[config.mk]
export PLATFORM = ihp-sg13g2
export DESIGN_NAME = apb_master_bridge
export DESIGN_NICKNAME = d
export VERILOG_FILES = /design/src/rtl/apb_master_bridge.sv
export SDC_FILE = /design/constraint.sdc
export NUM_CORES = 1
export LEC_CHECK = 0
export BUFFER_PORTS_ARGS = -buffer_cell sg13g2_buf_2
export CORE_MARGIN = 35
export CORE_UTILIZATION = 45
export DETAILED_ROUTE_END_ITERATION = 7
export PLACE_DENSITY = 0.75
export SLEW_MARGIN = 20
export SYNTH_ARGS = -nofsm -noshare
export SYNTH_HDL_FRONTEND = slang
export SYNTH_SLANG_ARGS = --single-unit
export TNS_END_PERCENT = 30
[constraint.sdc]
create_clock -name PCLK -period 1.25 [get_ports PCLK]
set_input_delay 0.1875 -clock PCLK [delete_from_list [all_inputs] [get_ports PCLK]]
set_output_delay 0.1875 -clock PCLK [all_outputs]
set_load 0.03 [all_outputs]
[src/rtl/apb_master_bridge.sv]
// ---------------------------------------------------------------------------
// apb_master_bridge
//
// Turns a simple valid/ready command into one APB transfer, then returns the
// result on a valid/ready response port. Only one transfer is in flight at a
// time. The command is taken only while the bridge is idle. Every command
// then walks through SETUP, ACCESS (which may stretch on wait states) and RESP.
//
// Parameters
//   ADDR_W   APB address width
//   DATA_W   data width (STRB_W = DATA_W/8 byte lanes)
//   TIMEOUT  maximum ACCESS cycles to wait for PREADY; 0 waits forever
//
// Ports
//   PCLK, PRESET              clock and synchronous active-high reset
//   cmd_valid / cmd_ready     command handshake (ready only while idle)
//   cmd_write, cmd_addr,      command contents, latched on acceptance
//   cmd_wdata, cmd_strb
//   rsp_valid / rsp_ready     response handshake
//   rsp_rdata, rsp_err,       response contents, held stable while
//   rsp_timeout               rsp_valid is waiting for rsp_ready
//   PSEL, PENABLE, PWRITE,    APB master request outputs (all registered)
//   PADDR, PWDATA, PSTRB
//   PREADY, PSLVERR, PRDATA   APB completer replies, looked at only in ACCESS
// ---------------------------------------------------------------------------
module apb_master_bridge #(
   parameter  int ADDR_W  = 32,
   parameter  int DATA_W  = 32,
   parameter  int TIMEOUT = 16,
   localparam int STRB_W  = DATA_W / 8
) (
   input  logic              PCLK,
   input  logic              PRESET,

   input  logic              cmd_valid,
   output logic              cmd_ready,
   input  logic              cmd_write,
   input  logic [ADDR_W-1:0] cmd_addr,
   input  logic [DATA_W-1:0] cmd_wdata,
   input  logic [STRB_W-1:0] cmd_strb,

   output logic              rsp_valid,
   input  logic              rsp_ready,
   output logic [DATA_W-1:0] rsp_rdata,
   output logic              rsp_err,
   output logic              rsp_timeout,

   output logic              PSEL,
   output logic              PENABLE,
   output logic              PWRITE,
   output logic [ADDR_W-1:0] PADDR,
   output logic [DATA_W-1:0] PWDATA,
   output logic [STRB_W-1:0] PSTRB,
   input  logic              PREADY,
   input  logic              PSLVERR,
   input  logic [DATA_W-1:0] PRDATA
);

   // The wait counter never needs to count past TIMEOUT-1, because the
   // transfer is aborted at that point. With the timeout disabled the counter
   // may wrap freely, since nothing compares against it then.
   localparam int CNT_W = (TIMEOUT > 1) ? $clog2(TIMEOUT) : 1;
   localparam logic [CNT_W-1:0] LAST_WAIT = (TIMEOUT > 0) ? CNT_W'(TIMEOUT - 1) : '0;

   typedef enum logic [1:0] {
      IDLE   = 2'd0,
      SETUP  = 2'd1,
      ACCESS = 2'd2,
      RESP   = 2'd3
   } BridgeState;

   BridgeState       state;
   BridgeState       nextState;
   logic [CNT_W-1:0] waitCount;
   logic             cmdAccept;
   logic             accessDone;
   logic             timeoutHit;

   // State register. Reset takes priority over everything, so a transfer
   // caught mid-flight is simply dropped and no response is ever produced
   // for it.
   always_ff @(posedge PCLK) begin
      if (PRESET) begin
         state <= IDLE;
      end else begin
         state <= nextState;
      end
   end

   // Next-state decode. PREADY is checked before the timeout. That way a
   // completer that answers on the very last allowed cycle still completes
   // normally instead of being reported as timed out. The APB reply inputs are
   // only examined in ACCESS, so noise on them elsewhere has no effect.
   always_comb begin
      nextState  = state;
      cmdAccept  = 1'b0;
      accessDone = 1'b0;
      timeoutHit = 1'b0;
      case (state)
         IDLE: begin
            if (cmd_valid && cmd_ready) begin
               cmdAccept = 1'b1;
               nextState = SETUP;
            end
         end
         SETUP: begin
            nextState = ACCESS;
         end
         ACCESS: begin
            if (PREADY) begin
               accessDone = 1'b1;
               nextState  = RESP;
            end else if ((TIMEOUT > 0) && (waitCount == LAST_WAIT)) begin
               timeoutHit = 1'b1;
               nextState  = RESP;
            end
         end
         RESP: begin
            if (rsp_valid && rsp_ready) begin
               nextState = IDLE;
            end
         end
         default: begin
            nextState = IDLE;
         end
      endcase
   end

   // Wait-state counter. It is cleared while in SETUP, so it reads zero on the
   // first ACCESS cycle. It then advances once for every ACCESS cycle the
   // completer stalls.
   always_ff @(posedge PCLK) begin
      if (PRESET) begin
         waitCount <= '0;
      end else if (state == SETUP) begin
         waitCount <= '0;
      end else if ((state == ACCESS) && !PREADY) begin
         waitCount <= waitCount + CNT_W'(1);
      end
   end

   // Registered outputs. The handshake and phase outputs are decoded from the
   // upcoming state, so they line up exactly with the state they describe and
   // stay glitch-free. The APB request fields are loaded once at acceptance
   // and left alone afterwards. This keeps them stable through SETUP and
   // ACCESS and also lets them hold their last values while idle. Read
   // requests drive zero data and strobes. The response fields change only
   // when ACCESS finishes, so they stay frozen while RESP waits for the
   // consumer.
   always_ff @(posedge PCLK) begin
      if (PRESET) begin
         PSEL        <= 1'b0;
         PENABLE     <= 1'b0;
         PWRITE      <= 1'b0;
         PADDR       <= '0;
         PWDATA      <= '0;
         PSTRB       <= '0;
         cmd_ready   <= 1'b0;
         rsp_valid   <= 1'b0;
         rsp_rdata   <= '0;
         rsp_err     <= 1'b0;
         rsp_timeout <= 1'b0;
      end else begin
         PSEL      <= (nextState == SETUP) || (nextState == ACCESS);
         PENABLE   <= (nextState == ACCESS);
         cmd_ready <= (nextState == IDLE);
         rsp_valid <= (nextState == RESP);

         if (cmdAccept) begin
            PADDR  <= cmd_addr;
            PWRITE <= cmd_write;
            PWDATA <= cmd_write ? cmd_wdata : '0;
            PSTRB  <= cmd_write ? cmd_strb  : '0;
         end

         if (accessDone) begin
            rsp_err     <= PSLVERR;
            rsp_timeout <= 1'b0;
            rsp_rdata   <= PWRITE ? '0 : PRDATA;
         end else if (timeoutHit) begin
            rsp_err     <= 1'b1;
            rsp_timeout <= 1'b1;
            rsp_rdata   <= '0;
         end
      end
   end

endmodule

## Word-level counts from Yosys, hierarchy flattened

Index checks and enable logic that the tools add are counted.

| storage, ports and cells | value |
|---|---|
| latch bits | 0 |
| flip-flop bits (word level) | 113 |
| ROM bits | 0 |
| RAM bits | 0 |
| word-level logic and storage cells | 50 |
| memories kept | 0 |
| bits of input ports | 107 |
| output and inout bits | 107 |

| operators by class | value |
|---|---|
| divide/modulo/power cells | 0 |
| shift-type cells | 0 |
| order comparisons | 0 |
| bitwise gates (word level) | 0 |
| eq/ne operators | 7 |
| $mul | 0 |
| $add $sub $neg | 1 |
| multiplexer cells | 19 |
| reduce and logical (&&, ||, !) cells | 10 |

Operator list:

| kind | number |
|---|---|
| $mux 32 | 4 |
| $mux 1 | 9 |
| $eq 2x2->1 const B | 4 |
| $mux 2 | 4 |
| $pmux 2 s4 | 1 |
| $add 4x1->4 const B | 1 |
| $eq 2x1->1 const B | 2 |
| $eq 4x4->1 const B | 1 |
| $logic_not 2->1 | 2 |
| $mux 4 | 1 |
| $reduce_or 2->1 | 2 |
| $logic_and 1x1->1 | 3 |
| $reduce_bool 2->1 | 1 |
| $logic_not 1->1 | 1 |
| $logic_or 1x1->1 | 1 |

## Logic depth before layout (Yosys ltp)

Gate-level depths: netlist of run 1.

| depth | value |
|---|---|
| depth after elaboration | 6 |
| mapped depth | 7 |
| depth with buffers taken out | 4 |

## Worst setup path before layout of run 1

No wires, ideal clock.

| timing | value |
|---|---|
| path type | register to register |
| from | register state[1] |
| to | register rsp_rdata[10] |
| arrival | 880 ps |
| buffers on the path | 2 |
| period minus slack after synthesis | 1,008 ps |
| data required time | 1,122 ps |
| stages on the path, launching flop included | 7 |
| slack | 242 ps |
| library setup time | 128 ps |
| cell sequence | dfrbpq_1 > buf_4 > nand2b_2 > nor4_2 > buf_8 > nand2_2 > o21ai_1 |

| between the ends | value |
|---|---|
| cells in the longest elaborated chain, start to end | 3 |
| elaborated cells between the ends (all ways) | 5 |
| those cells by class | 1 x eq/ne; 3 x mux; 1 x reduce/logical |

Ends and longest elaborated chain:

| element | RTL line | RTL |
|---|---|---|
| start, declared | 72 | `BridgeState state;` |
| start signal, assigned | 86 | `state <= nextState;` |
| $eq 2x2->1 * | 99 | `case (state)` |
| $mux 1 | 99 |  |
| $mux 32 or $reduce_bool 2->1 (tied branches) | - |  |
| end signal, assigned | 179 | `rsp_rdata <= PWRITE ? '0 : PRDATA;` |
| end, declared | 44 | `output logic [DATA_W-1:0] rsp_rdata,` |

Every way passes the cells marked *; elsewhere a longest branch is shown, timed or not.
A chain may end at the register's enable or synchronous reset.

## Worst setup path after layout of run 1

| timing | value |
|---|---|
| from | register state[1] |
| to | register PWDATA[26] |

| between the ends | value |
|---|---|
| cells in the longest elaborated chain, start to end | 2 |

Ends and longest elaborated chain:

| element | RTL line | RTL |
|---|---|---|
| $logic_not 2->1 | 99 |  |
| $mux 1 | 99 |  |
| end signal, assigned | 172 | `PWDATA <= cmd_write ? cmd_wdata : '0;` |
| end, declared | 52 | `output logic [DATA_W-1:0] PWDATA,` |

Every way passes these cells.

==> results of run 1 <==
## per-stage QoR
| step | cell area, um^2 | util, % | power (uW) | cells | hold slack, ns |
|---|---|---|---|---|---|
| CTS | 14300 | 74.7 | 11300 | 984 | 0.0000215 |
| floorplan | 9810 | - | 5590 | 630 | 0.276 |
| detailed placement | 11800 | 61.7 | 5940 | 864 | 0.286 |
| global placement | 11800 | 61.7 | 5920 | 864 | 0.279 |
| global route | 14400 | 75.2 | 11700 | 990 | 0.000676 |
| finish | 14400 | 75.2 | 11300 | 990 | 0.0153 |
## critical path, delay by kind of cell, from the launching register on
kind	cells	cell delay (ns)
and+or+nand+nor	3	0.36
buffers and inverters	2	0.32
DFF	1	0.21
AOI/OAI and AO/OA	1	0.14
## logic make-up (layout without fill, tap and decap cells)
kind of cell | count (synthesis) | in the layout | share of synthesized area, %
flip-flops | 113 | 113 | 61.5
AND/OR/NAND/NOR | 207 | 207 | 19.6
buffers and inverters | 78 | 438 | 6.64
other | 1 | 113 | 0.0807
AO/OA/AOI/OAI | 119 | 119 | 12.1
## path summary, 6_finish.rpt
check | from | to | slack, ns | cells after the start
setup / recovery | state[1] | PWDATA[26] | 0.07 | 6
hold / removal | cmd_addr[27] | PADDR[27] | 0.02 | 3
setup reg to reg | state[1] | PWDATA[26] | 0.07 | 6
hold reg to reg | PWDATA[7] | PWDATA[7] | 0.29 | 2
## per-layer routing
metal | track usage [%] | share of wire [%]
Metal2 | 20.4 | 54
Metal3 | 12.7 | 43
Metal4 | 0.0384 | 3.0
Metal5 | 0 | 0.088
## power by group
| part | switching [uW] | internal [uW] |
|---|---|---|
| sequential | 51.7 | 5100 |
| combinational | 524 | 376 |
| clock | 1460 | 3820 |
## registers in the layout (all words and copies together), names as in the netlist, 2 cells and up
signal and cells:
PWDATA 32, PADDR 32, state 2, PSTRB 4
rsp_rdata 32, waitCount 4
## layout by cell type, fill, tap and decap left out, drive strengths merged
| master | synthesis | layout |
|---|---|---|
| a21o | 2 | 2 |
| a21oi | 75 | 75 |
| a22oi | 2 | 2 |
| and2 | 3 | 3 |
| and3 | 3 | 3 |
| buf | 39 | 322 |
| dfrbpq | 113 | 113 |
| dlygate4sd3 | 0 | 62 |
| inv | 39 | 54 |
| nand2 | 139 | 139 |
| nand2b | 3 | 3 |
| nand3 | 39 | 39 |
| nand3b | 1 | 1 |
| nand4 | 4 | 4 |
| nor2 | 9 | 9 |
| nor2b | 3 | 3 |
| nor3 | 1 | 1 |
| nor4 | 2 | 2 |
| o21ai | 40 | 40 |
| tiehi | 1 | 113 |
## cell type report
class,instances,area (um^2)
Tie cell,113,820
Timing Repair Buffer,335,3430
Clock inverter,15,81.6
Clock buffer,49,1500
Sequential cell,113,5540
Inverter,39,212
Multi-Input combinational cell,326,2850
Fill cell,776,4760
==> impl_metrics.csv, run 1 <==
group,metric,value,unit
outcome,violations,"fanout limit",
floorplanning,ios,214,
logic_synthesis,synth.yosys.warnings,1,
floorplanning,fp.coreArea,19200,um^2
global_routing,grt_max_degree,17,
critical_path,critical_path.cell_chain,"nor2_2, and3_1, buf_2, buf_1, nand3_1, a21oi_1",
clock_network,cts_buffers,49,
sta,finalHoldViolations,0,
critical_path,critPathLaunchType,"register",
clock_network,cts-root-buf,"buf_8",
floorplanning,chipHeight,211,um
sta,slew_headroom,92.0,%
power,power_leakage,0.431,uW
logic_synthesis,syn_area,8990,um^2
logic_synthesis,yosysSeqAreaShare,61.5,%
cells_and_area,area_growth_syn_to_layout,60.6,%
critical_path,cpPeakStageDelay,0.21,ns
drt,route.layer.metal2.wl,15300,um
cells_and_area,drive_above_1_share,31.1,%
sta,setup_viol,0,
global_routing,grt_pass1_wl,40000,um
clock_network,cts_tree,"built",
sta,report.final.slew_viol_count,0,
floorplanning,taps,0,
critical_path,cp_slowest_cell,"dfrbpq_1",
clock_network,clk_transition_reported_paths,0.02,ns
cells_and_area,antenna_cells,0,
drt,dr_wl_metal4,843,um
placement,place_congestion,0.595,
drt,wl_metal3,12400,um
sta,timing.fmax,846,MHz
clock_network,ctsResizeCount,0,
sta,fin_ws,0.0676,ns
sta,drv_fanout,1,
logic_synthesis,yosysMostFrequentCell,"dfrbpq_1",
global_routing,gr-total-overflow,0,
drt,vias_per_cell,5.19,
job,maxCapViolations,0,
sta,fin_crit_sh,94.6,%
drt,vias,5143,
logic_synthesis,synthTopCellsByCount,"113 x dfrbpq_1, 109 x nand2_1, 75 x a21oi_1",
worst_hold_path,min_path_type,"in2reg",
floorplanning,die-area,44700,um^2
drt,drc,0,
floorplanning,num_rows,36,
global_routing,antenna_found_initial,0,
cells_and_area,final_nets,1084,
power,p_per_area,785,nW/um^2
logic_synthesis,synth_top_cell_area_share,61.5,%
drt,dr.pass1.iters,5,
outcome,status,"finished with violations",
placement,pre_cts_slack,0.114,ns
floorplanning,dieWidth,211,um
logic_synthesis,synth_cell_types,26,
critical_path,cp_data_arrival_time,1.40,ns
critical_path,crit_type,"reg2reg",
clock_network,clk_path_buf_depth,3,
sta,fin_skew,0.00692,ns
clock_network,cts.repair_timing.setup_buffer_count,0,
critical_path,end_kind,"register",
sta,fin_tns_setup,0,ns
logic_synthesis,synthFlopType,"dfrbpq_1",
clock_network,ctsHoldBuffers,56,
clock_network,cts.sinks,113,
clock_network,htree_levels,5,
critical_path,crit_fanout,8,
power,peakVddDrop,12.7,mV
sta,worst_pin_slew,0.200,ns
sta,finalCriticalPeriod,1.18,ns
global_routing,grt_usage,8.10,%
logic_synthesis,synth_top_area_cell,"dfrbpq_1",
placement,dp_hpwl,21200,um
logic_synthesis,ys_ff_latch,113,
drt,routed_wl,28500,um
logic_synthesis,avgSynthCellArea,17.4,um^2
global_routing,grt_pass1_vias,5132,
drt,wl_per_cell,28.8,um
drt,drtIter0Drc,341,
drt,ant_nets,0,
clock_network,clock_latency,0.36,ns
floorplanning,start_util,46.8,%
placement,port_buffers,213,
sta,grt_setup_unrepaired,"false",
logic_synthesis,netlist_instances,518,
critical_path,required,1.46,ns
logic_synthesis,synth.area.top_cells,"dfrbpq_1 62%, nand2_1 8.8%, a21oi_1 7.6%, o21ai_1 4.0%, nand3_1 3.9%",
No activity file was read; power rests on OpenSTA's default activity.
==> inputs of run 2 (changes only) <==
--- a/config.mk
+++ b/config.mk
@@ -5,11 +5,12 @@
 export SDC_FILE = /design/constraint.sdc
 export NUM_CORES = 1
 export LEC_CHECK = 0
+export ABC_AREA = 1
 export BUFFER_PORTS_ARGS = -buffer_cell sg13g2_buf_2
 export CORE_MARGIN = 35
-export CORE_UTILIZATION = 45
+export CORE_UTILIZATION = 49
 export DETAILED_ROUTE_END_ITERATION = 7
-export PLACE_DENSITY = 0.75
+export PLACE_DENSITY = 0.81
 export SLEW_MARGIN = 20
 export SYNTH_ARGS = -nofsm -noshare
 export SYNTH_HDL_FRONTEND = slang
==> run 2 against run 1 <==
The run still ends with fanout limit unresolved. Cell count decreased by 0.30%. First-iteration DRC count increased by 16%. Register-to-register slack got worse by 0.06 ns. Hold slack improved by 0.019 ns. Combinational power increased to 2.7 times the previous value. Critical path type unchanged. Largest power group is now registers.
==> impl_metrics.csv, run 2 <==
group,metric,value,unit
outcome,status,"finished with violations",
outcome,violations,"fanout limit",
clock_network,clock_latency,0.42,ns
sta,setup_viol,0,
logic_synthesis,synth.yosys.warnings,1,
sta,hold-worst-slack,0.0342,ns
critical_path,end_kind,"register",
sta,worst_pin_slew,0.242,ns
clock_network,htree_levels,5,
sta,drv_fanout,1,
placement,port_buffers,213,
logic_synthesis,synthTopCellsByCount,"113 x dfrbpq_1, 47 x nor2_1, 42 x nand2_1",
global_routing,antenna_found_initial,0,
logic_synthesis,netlist_instances,464,
sta,finalHoldViolations,0,
global_routing,grt_max_degree,17,
drt,routed_wl,31100,um
logic_synthesis,synth_comb_area_leader,"compound AO/OA/AOI/OAI gates",
critical_path,crit_fanout,6,
floorplanning,fp.coreArea,17100,um^2
global_routing,grt_pass1_wl,43400,um
floorplanning,taps,0,
cells_and_area,largestRegisters,"PADDR: 32 flops, PWDATA: 32 flops, rsp_rdata: 32 flops",
placement,place_congestion,0.596,
power,p_sw,2900,uW
logic_synthesis,ys_ff_latch,113,
drt,vias_per_cell,5.46,
logic_synthesis,synthMuxAreaShare,0,%
sta,fin_crit_sh,99.0,%
drt,wl_per_cell,31.5,um
logic_synthesis,avgSynthCellArea,18.9,um^2
global_routing,top_usage_layer,"Metal2",
critical_path,cp_data_arrival_time,1.51,ns
cells_and_area,fill_cells,561,
power,intPower,8500,uW
clock_network,cts.sinks,113,
placement,post_dp_cell_area,11700,um^2
power,comb_power_share,21.3,%
clock_network,cts_tree,"built",
power,peakVddDrop,16.6,mV
logic_synthesis,synth_top_area_cell,"dfrbpq_1",
cells_and_area,drive_above_1_share,35.3,%
critical_path,crit_type,"reg2reg",
floorplanning,ios,214,
sta,slew_headroom,90.3,%
clock_network,clk_path_buf_depth,3,
power,p_per_area,793,nW/um^2
logic_synthesis,synth.area.top_cells,"dfrbpq_1 63%, a21oi_2 5.0%, a22oi_1 4.5%, a21oi_1 3.9%, nor2_1 3.9%",
floorplanning,num_rows,34,
drt,ant_nets,0,
global_routing,grt_usage,9.61,%
critical_path,critPathLaunchType,"register",
global_routing,use_metal4,1.10,%
drt,drtIter0Drc,396,
sta,timing.fmax,808,MHz
logic_synthesis,yosysMostFrequentCell,"dfrbpq_1",
cells_and_area,area_growth_syn_to_layout,63.8,%
logic_synthesis,syn_area,8770,um^2
critical_path,cp_slowest_cell,"dfrbpq_1",
critical_path,required,1.52,ns
sta,finalCriticalPeriod,1.24,ns
drt,dr.pass1.iters,4,
cells_and_area,final_nets,1081,
critical_path,cp_top_family,"simple AND/OR/NAND/NOR gates",
drt,drc,0,
floorplanning,start_util,51.2,%
global_routing,metal2_usage,25.6,%
drt,vias,5391,
clock_network,cts-root-buf,"buf_4",
floorplanning,die-area,41500,um^2
cells_and_area,final_common_cell,"buf_2",
logic_synthesis,synthSimpleGateAreaFrac,13.3,%
global_routing,grt_pass1_vias,5287,
clock_network,clk_transition_reported_paths,0.04,ns
floorplanning,dieWidth,204,um
logic_synthesis,synth-compound-area-share,17.0,%
logic_synthesis,yosysSeqAreaShare,63.1,%
cells_and_area,fin_area,14400,um^2
logic_synthesis,synthFlopType,"dfrbpq_1",
power,power_frac_seq,51.1,%
logic_synthesis,synth_xor_area_share,0,%
power,power_leakage,0.317,uW
power,swShare,25.4,%
critical_path,path_buf_inv,3,
sta,fin_skew,0.0121,ns
global_routing,gr-total-overflow,0,
cells_and_area,final_cell_mix,"225 x buf_2, 113 x dfrbpq_1, 113 x tiehi",
power,clkPwrFrac,27.6,%
floorplanning,chipHeight,204,um
critical_path,critical_path.cell_chain,"nor2_1, nand3_1, buf_1, nor2b_2, buf_2, buf_1, a22oi_1, nor2_1",
placement,dp_hpwl,20600,um
logic_synthesis,synth_top_cell_area_share,63.1,%
clock_network,cts_buffers,49,
global_routing,globalRoutemetal3Util,13.2,%
critical_path,cpPeakStageDelay,0.21,ns
sta,report.final.slew_viol_count,0,
logic_synthesis,synth_cell_types,21,
worst_hold_path,min_path_type,"in2reg",
cells_and_area,antenna_cells,0,
job,maxCapViolations,0,
run 2: cell types whose count changed after synthesis, moves of 5 or more:
cell	before	now
buf_1	21	16
o21ai_1	40	35
a22oi_1	2	36
a21oi_1	75	38
a21oi_2	0	30
nand3_1	39	3
nor3_1	1	6
nand2_1	109	42
nor2_1	8	47
run 2: layer usage:
metal   vias up  wire length, um
Metal4        0             2100
Metal1     2561                -
Metal5        -                0
Metal3      272            12000
Metal2     2558            17000
run 2: logic make-up after synthesis:
logic type / count (synthesis)
flip-flops: 113
buffers and inverters: 72
other: 1
AND/OR/NAND/NOR: 139
AO/OA/AOI/OAI: 139
run 2: worst register-to-register path, stage by stage, from the launching register on:
cell and delay [ns]:
dfrbpq_1 0.21, nor2_1 0.07, nand3_1 0.16, buf_1 0.12
nor2b_2 0.07, buf_2 0.10, buf_1 0.14, a22oi_1 0.09
nor2_1 0.13
run 2: power by group through the flow:
| stage | clock network (uW) | registers (uW) | logic (uW) |
|---|---|---|---|
| 2_1_floorplan | 0 | 6300 | 798 |
| 3_3_place_gp | 0 | 5840 | 2070 |
| 3_5_place_dp | 0 | 5870 | 2110 |
| 4_1_cts | 3100 | 5820 | 2330 |
| 5_1_grt | 3360 | 5860 | 2600 |
| 6_report | 3140 | 5830 | 2430 |
run 2: worst paths after layout:
kind | start | endpoint | cells after the start | slack (ns)
worst max register to register | state[1] | PWDATA[20] | 8 | 0.01
worst max-delay path | state[1] | PWDATA[20] | 8 | 0.01
worst min register to register | PADDR[21] | PADDR[21] | 2 | 0.29
worst min-delay path | rsp_ready | rsp_valid | 4 | 0.03
run 2: timing repair:
item / CTS / global route
setup endpoints to repair: 0 / 26
hold buffers: 101 / 0
setup buffers: 0 / 5
hold endpoints to repair: 100 / 0
resized for setup: 0 / 4
run 2: layout make-up:
class	count	area, um^2	area share (%)
multi-input cells	278	2660	18.5
repair buffers	380	4200	29.3
clock inverters	15	81.6	0.568
inverters	39	214	1.49
tie cells	113	820	5.71
flip-flops and latches	113	5540	38.5
clock buffers	49	856	5.96
run 2: stage by stage:
stage | setup WS (ns) | total power [uW] | TNS [ns] | utilization [%] | std cells
6_report | 0.0123 | 11400 | 0 | 83.8 | 987
5_1_grt | -0.0497 | 11800 | -0.308 | 83.8 | 987
4_1_cts | 0.0743 | 11200 | 0 | 83.5 | 982
3_5_place_dp | 0.0876 | 7980 | 0 | 68.4 | 817
3_3_place_gp | 0.150 | 7910 | 0 | 68.4 | 816
2_1_floorplan | 0.315 | 7100 | 0 | - | 576
==> inputs of run 3 (changes only) <==
--- a/config.mk
+++ b/config.mk
@@ -11,6 +11,7 @@
 export CORE_UTILIZATION = 49
 export DETAILED_ROUTE_END_ITERATION = 7
 export PLACE_DENSITY = 0.81
+export RECOVER_POWER = 50
 export SLEW_MARGIN = 20
 export SYNTH_ARGS = -nofsm -noshare
 export SYNTH_HDL_FRONTEND = slang
==> run 3 against run 2 <==
The run still ends with fanout limit unresolved. Critical path type unchanged. Critical endpoint unchanged. Hold slack worse by 0.0012 ns. Sequential share of layout area rose by 0.50 points. First-iteration DRC count shrank 5.6%. Clock skew about the same. Clock power is essentially flat. Total power decreased by 1.1%. Register-to-register slack about the same. Combinational power is 5% lower. Setup slack gained 0.00052 ns. Global-route usage is the same.
==> impl_metrics.csv, run 3 (synthesis results as in run 2) <==
group,metric,value,unit
outcome,status,"finished with violations",
outcome,violations,"fanout limit",
clock_network,clk_path_buf_depth,3,
sta,hold-worst-slack,0.0330,ns
floorplanning,dieWidth,204,um
sta,finalCriticalPeriod,1.24,ns
clock_network,cts_tree,"built",
cells_and_area,largestRegisters,"PADDR: 32 flops, PWDATA: 32 flops, rsp_rdata: 32 flops",
drt,ant_nets,0,
critical_path,critPathLaunchType,"register",
global_routing,metal2_usage,25.6,%
drt,wl_metal3,11900,um
drt,wl_per_cell,31.4,um
clock_network,cts.sinks,113,
floorplanning,fp.coreArea,17100,um^2
global_routing,antenna_found_initial,0,
cells_and_area,final_util,82.7,%
sta,fin_skew,0.0124,ns
sta,worst_pin_slew,0.230,ns
cells_and_area,drive_above_1_share,24.9,%
clock_network,cts-root-buf,"buf_4",
sta,timing.fmax,808,MHz
sta,report.final.slew_viol_count,0,
placement,place_congestion,0.596,
global_routing,grt_max_degree,17,
critical_path,end_kind,"register",
global_routing,grt_usage,9.61,%
sta,slew_headroom,90.8,%
global_routing,use_metal4,1.10,%
placement,port_buffers,213,
drt,drc,0,
cells_and_area,antenna_cells,0,
global_routing,top_usage_layer,"Metal2",
placement,dpl.cell_count,817,
critical_path,timing.reg2reg.setup_slack,0.01,ns
cells_and_area,final_cell_mix,"147 x buf_1, 124 x buf_2, 113 x dfrbpq_1, 113 x tiehi, 101 x dlygate4sd3_1",
floorplanning,taps,0,
power,power_leakage,0.310,uW
critical_path,r2r-end,"PWDATA[20]",
global_routing,grt_pass1_wl,43400,um
worst_hold_path,min_path_type,"in2reg",
drt,drtIter0Drc,374,
drt,vias_per_cell,5.45,
critical_path,cp_data_arrival_time,1.51,ns
job,maxCapViolations,0,
cells_and_area,final_nets,1081,
critical_path,critPathLaunch,"state[1]",
drt,dr_wl_metal4,2180,um
drt,dr.pass1.iters,5,
critical_path,ff2ff_path_depth,8,
clock_network,clk_transition_reported_paths,0.04,ns
floorplanning,die-area,41500,um^2
global_routing,globalRoutemetal3Util,13.2,%
floorplanning,num_rows,34,
cells_and_area,area_growth_syn_to_layout,61.7,%
floorplanning,start_util,51.2,%
power,p_per_area,795,nW/um^2
worst_hold_path,min_to,"rsp_valid",
critical_path,crit_fanout,6,
cells_and_area,fin_cells,987,
floorplanning,ios,214,
sta,fin_crit_sh,99.0,%
sta,drv_fanout,1,
worst_hold_path,worst_hold_path.num_cells,4,
clock_network,clock_latency,0.42,ns
drt,vias,5381,
cells_and_area,final_common_cell,"buf_1",
worst_hold_path,worstHoldStart,"rsp_ready",
critical_path,crit_type,"reg2reg",
sta,setup_viol,0,
global_routing,grt_pass1_vias,5287,
global_routing,gr-total-overflow,0,
power,peakVddDrop,18.8,mV
drt,route.layer.metal2.wl,16900,um
drt,routed_wl,31000,um
cells_and_area,fill_cells,640,
floorplanning,chipHeight,204,um
placement,dp_hpwl,20600,um
critical_path,r2r-start,"state[1]",
clock_network,cts_buffers,49,
critical_path,required,1.52,ns
clock_network,htree_levels,5,
sta,finalHoldViolations,0,
==> run 3: cell types whose count changed in the layout (fill, tap and decap cells not counted) <==
cell and change:
inv_2 -1, inv_1 +1, buf_2 -101, buf_1 +101
==> run 3: critical path, cell delays in order, from the launching register on <==
cell and delay, ns:
dfrbpq_1 0.21, nor2_1 0.07, nand3_1 0.15, buf_1 0.12, nor2b_2 0.07, buf_2 0.10
buf_1 0.15, a22oi_1 0.09, nor2_1 0.13
==> run 3: per-stage QoR <==
step                      setup slack, ns  TNS [ns]  total power (uW)  instance area [um^2]
after floorplan                     0.315         0              7100                  9590
after global placement              0.150         0              7910                 11700
after detailed placement           0.0876         0              7980                 11700
after CTS                          0.0743         0             11200                 14300
after global routing              -0.0497    -0.308             11700                 14200
final                              0.0128         0             11300                 14200
==> run 3: layout make-up <==
class	instances	area [um^2]	share of cell area, %
tie cells	113	820	5.78
clock buffers	49	856	6.04
repair buffers	380	4020	28.3
multi-input cells	278	2660	18.7
flip-flops and latches	113	5540	39.0
clock inverters	15	81.6	0.576
inverters	39	212	1.50
==> run 3: worst max-delay path by stage <==
stage	to	depth (start not counted)
6_report	PWDATA[20]	8
5_1_grt	PSTRB[3]	8
4_1_cts	PADDR[10]	8
3_5_place_dp	PADDR[10]	8
3_3_place_gp	rsp_rdata[6]	7
2_1_floorplan	rsp_rdata[11]	6
==> run 3: where the power goes <==
group	switching, uW	internal [uW]
sequential	189	5630
clock	1200	1930
combinational	1490	835
==> run 3: per-layer routing <==
metal	part of all wire (%)	vias to the layer above
Metal3	39	270
Metal4	7.0	0
Metal5	0	-
Metal2	54	2548
Metal1	-	2563
==> run 3: timing repair <==
action                                  in CTS  in global routing
hold buffers                               101                  0
resized for setup                            0                  4
setup buffers                                0                  5
hold endpoints to repair                   100                  0
endpoints found under the setup margin       0                 26
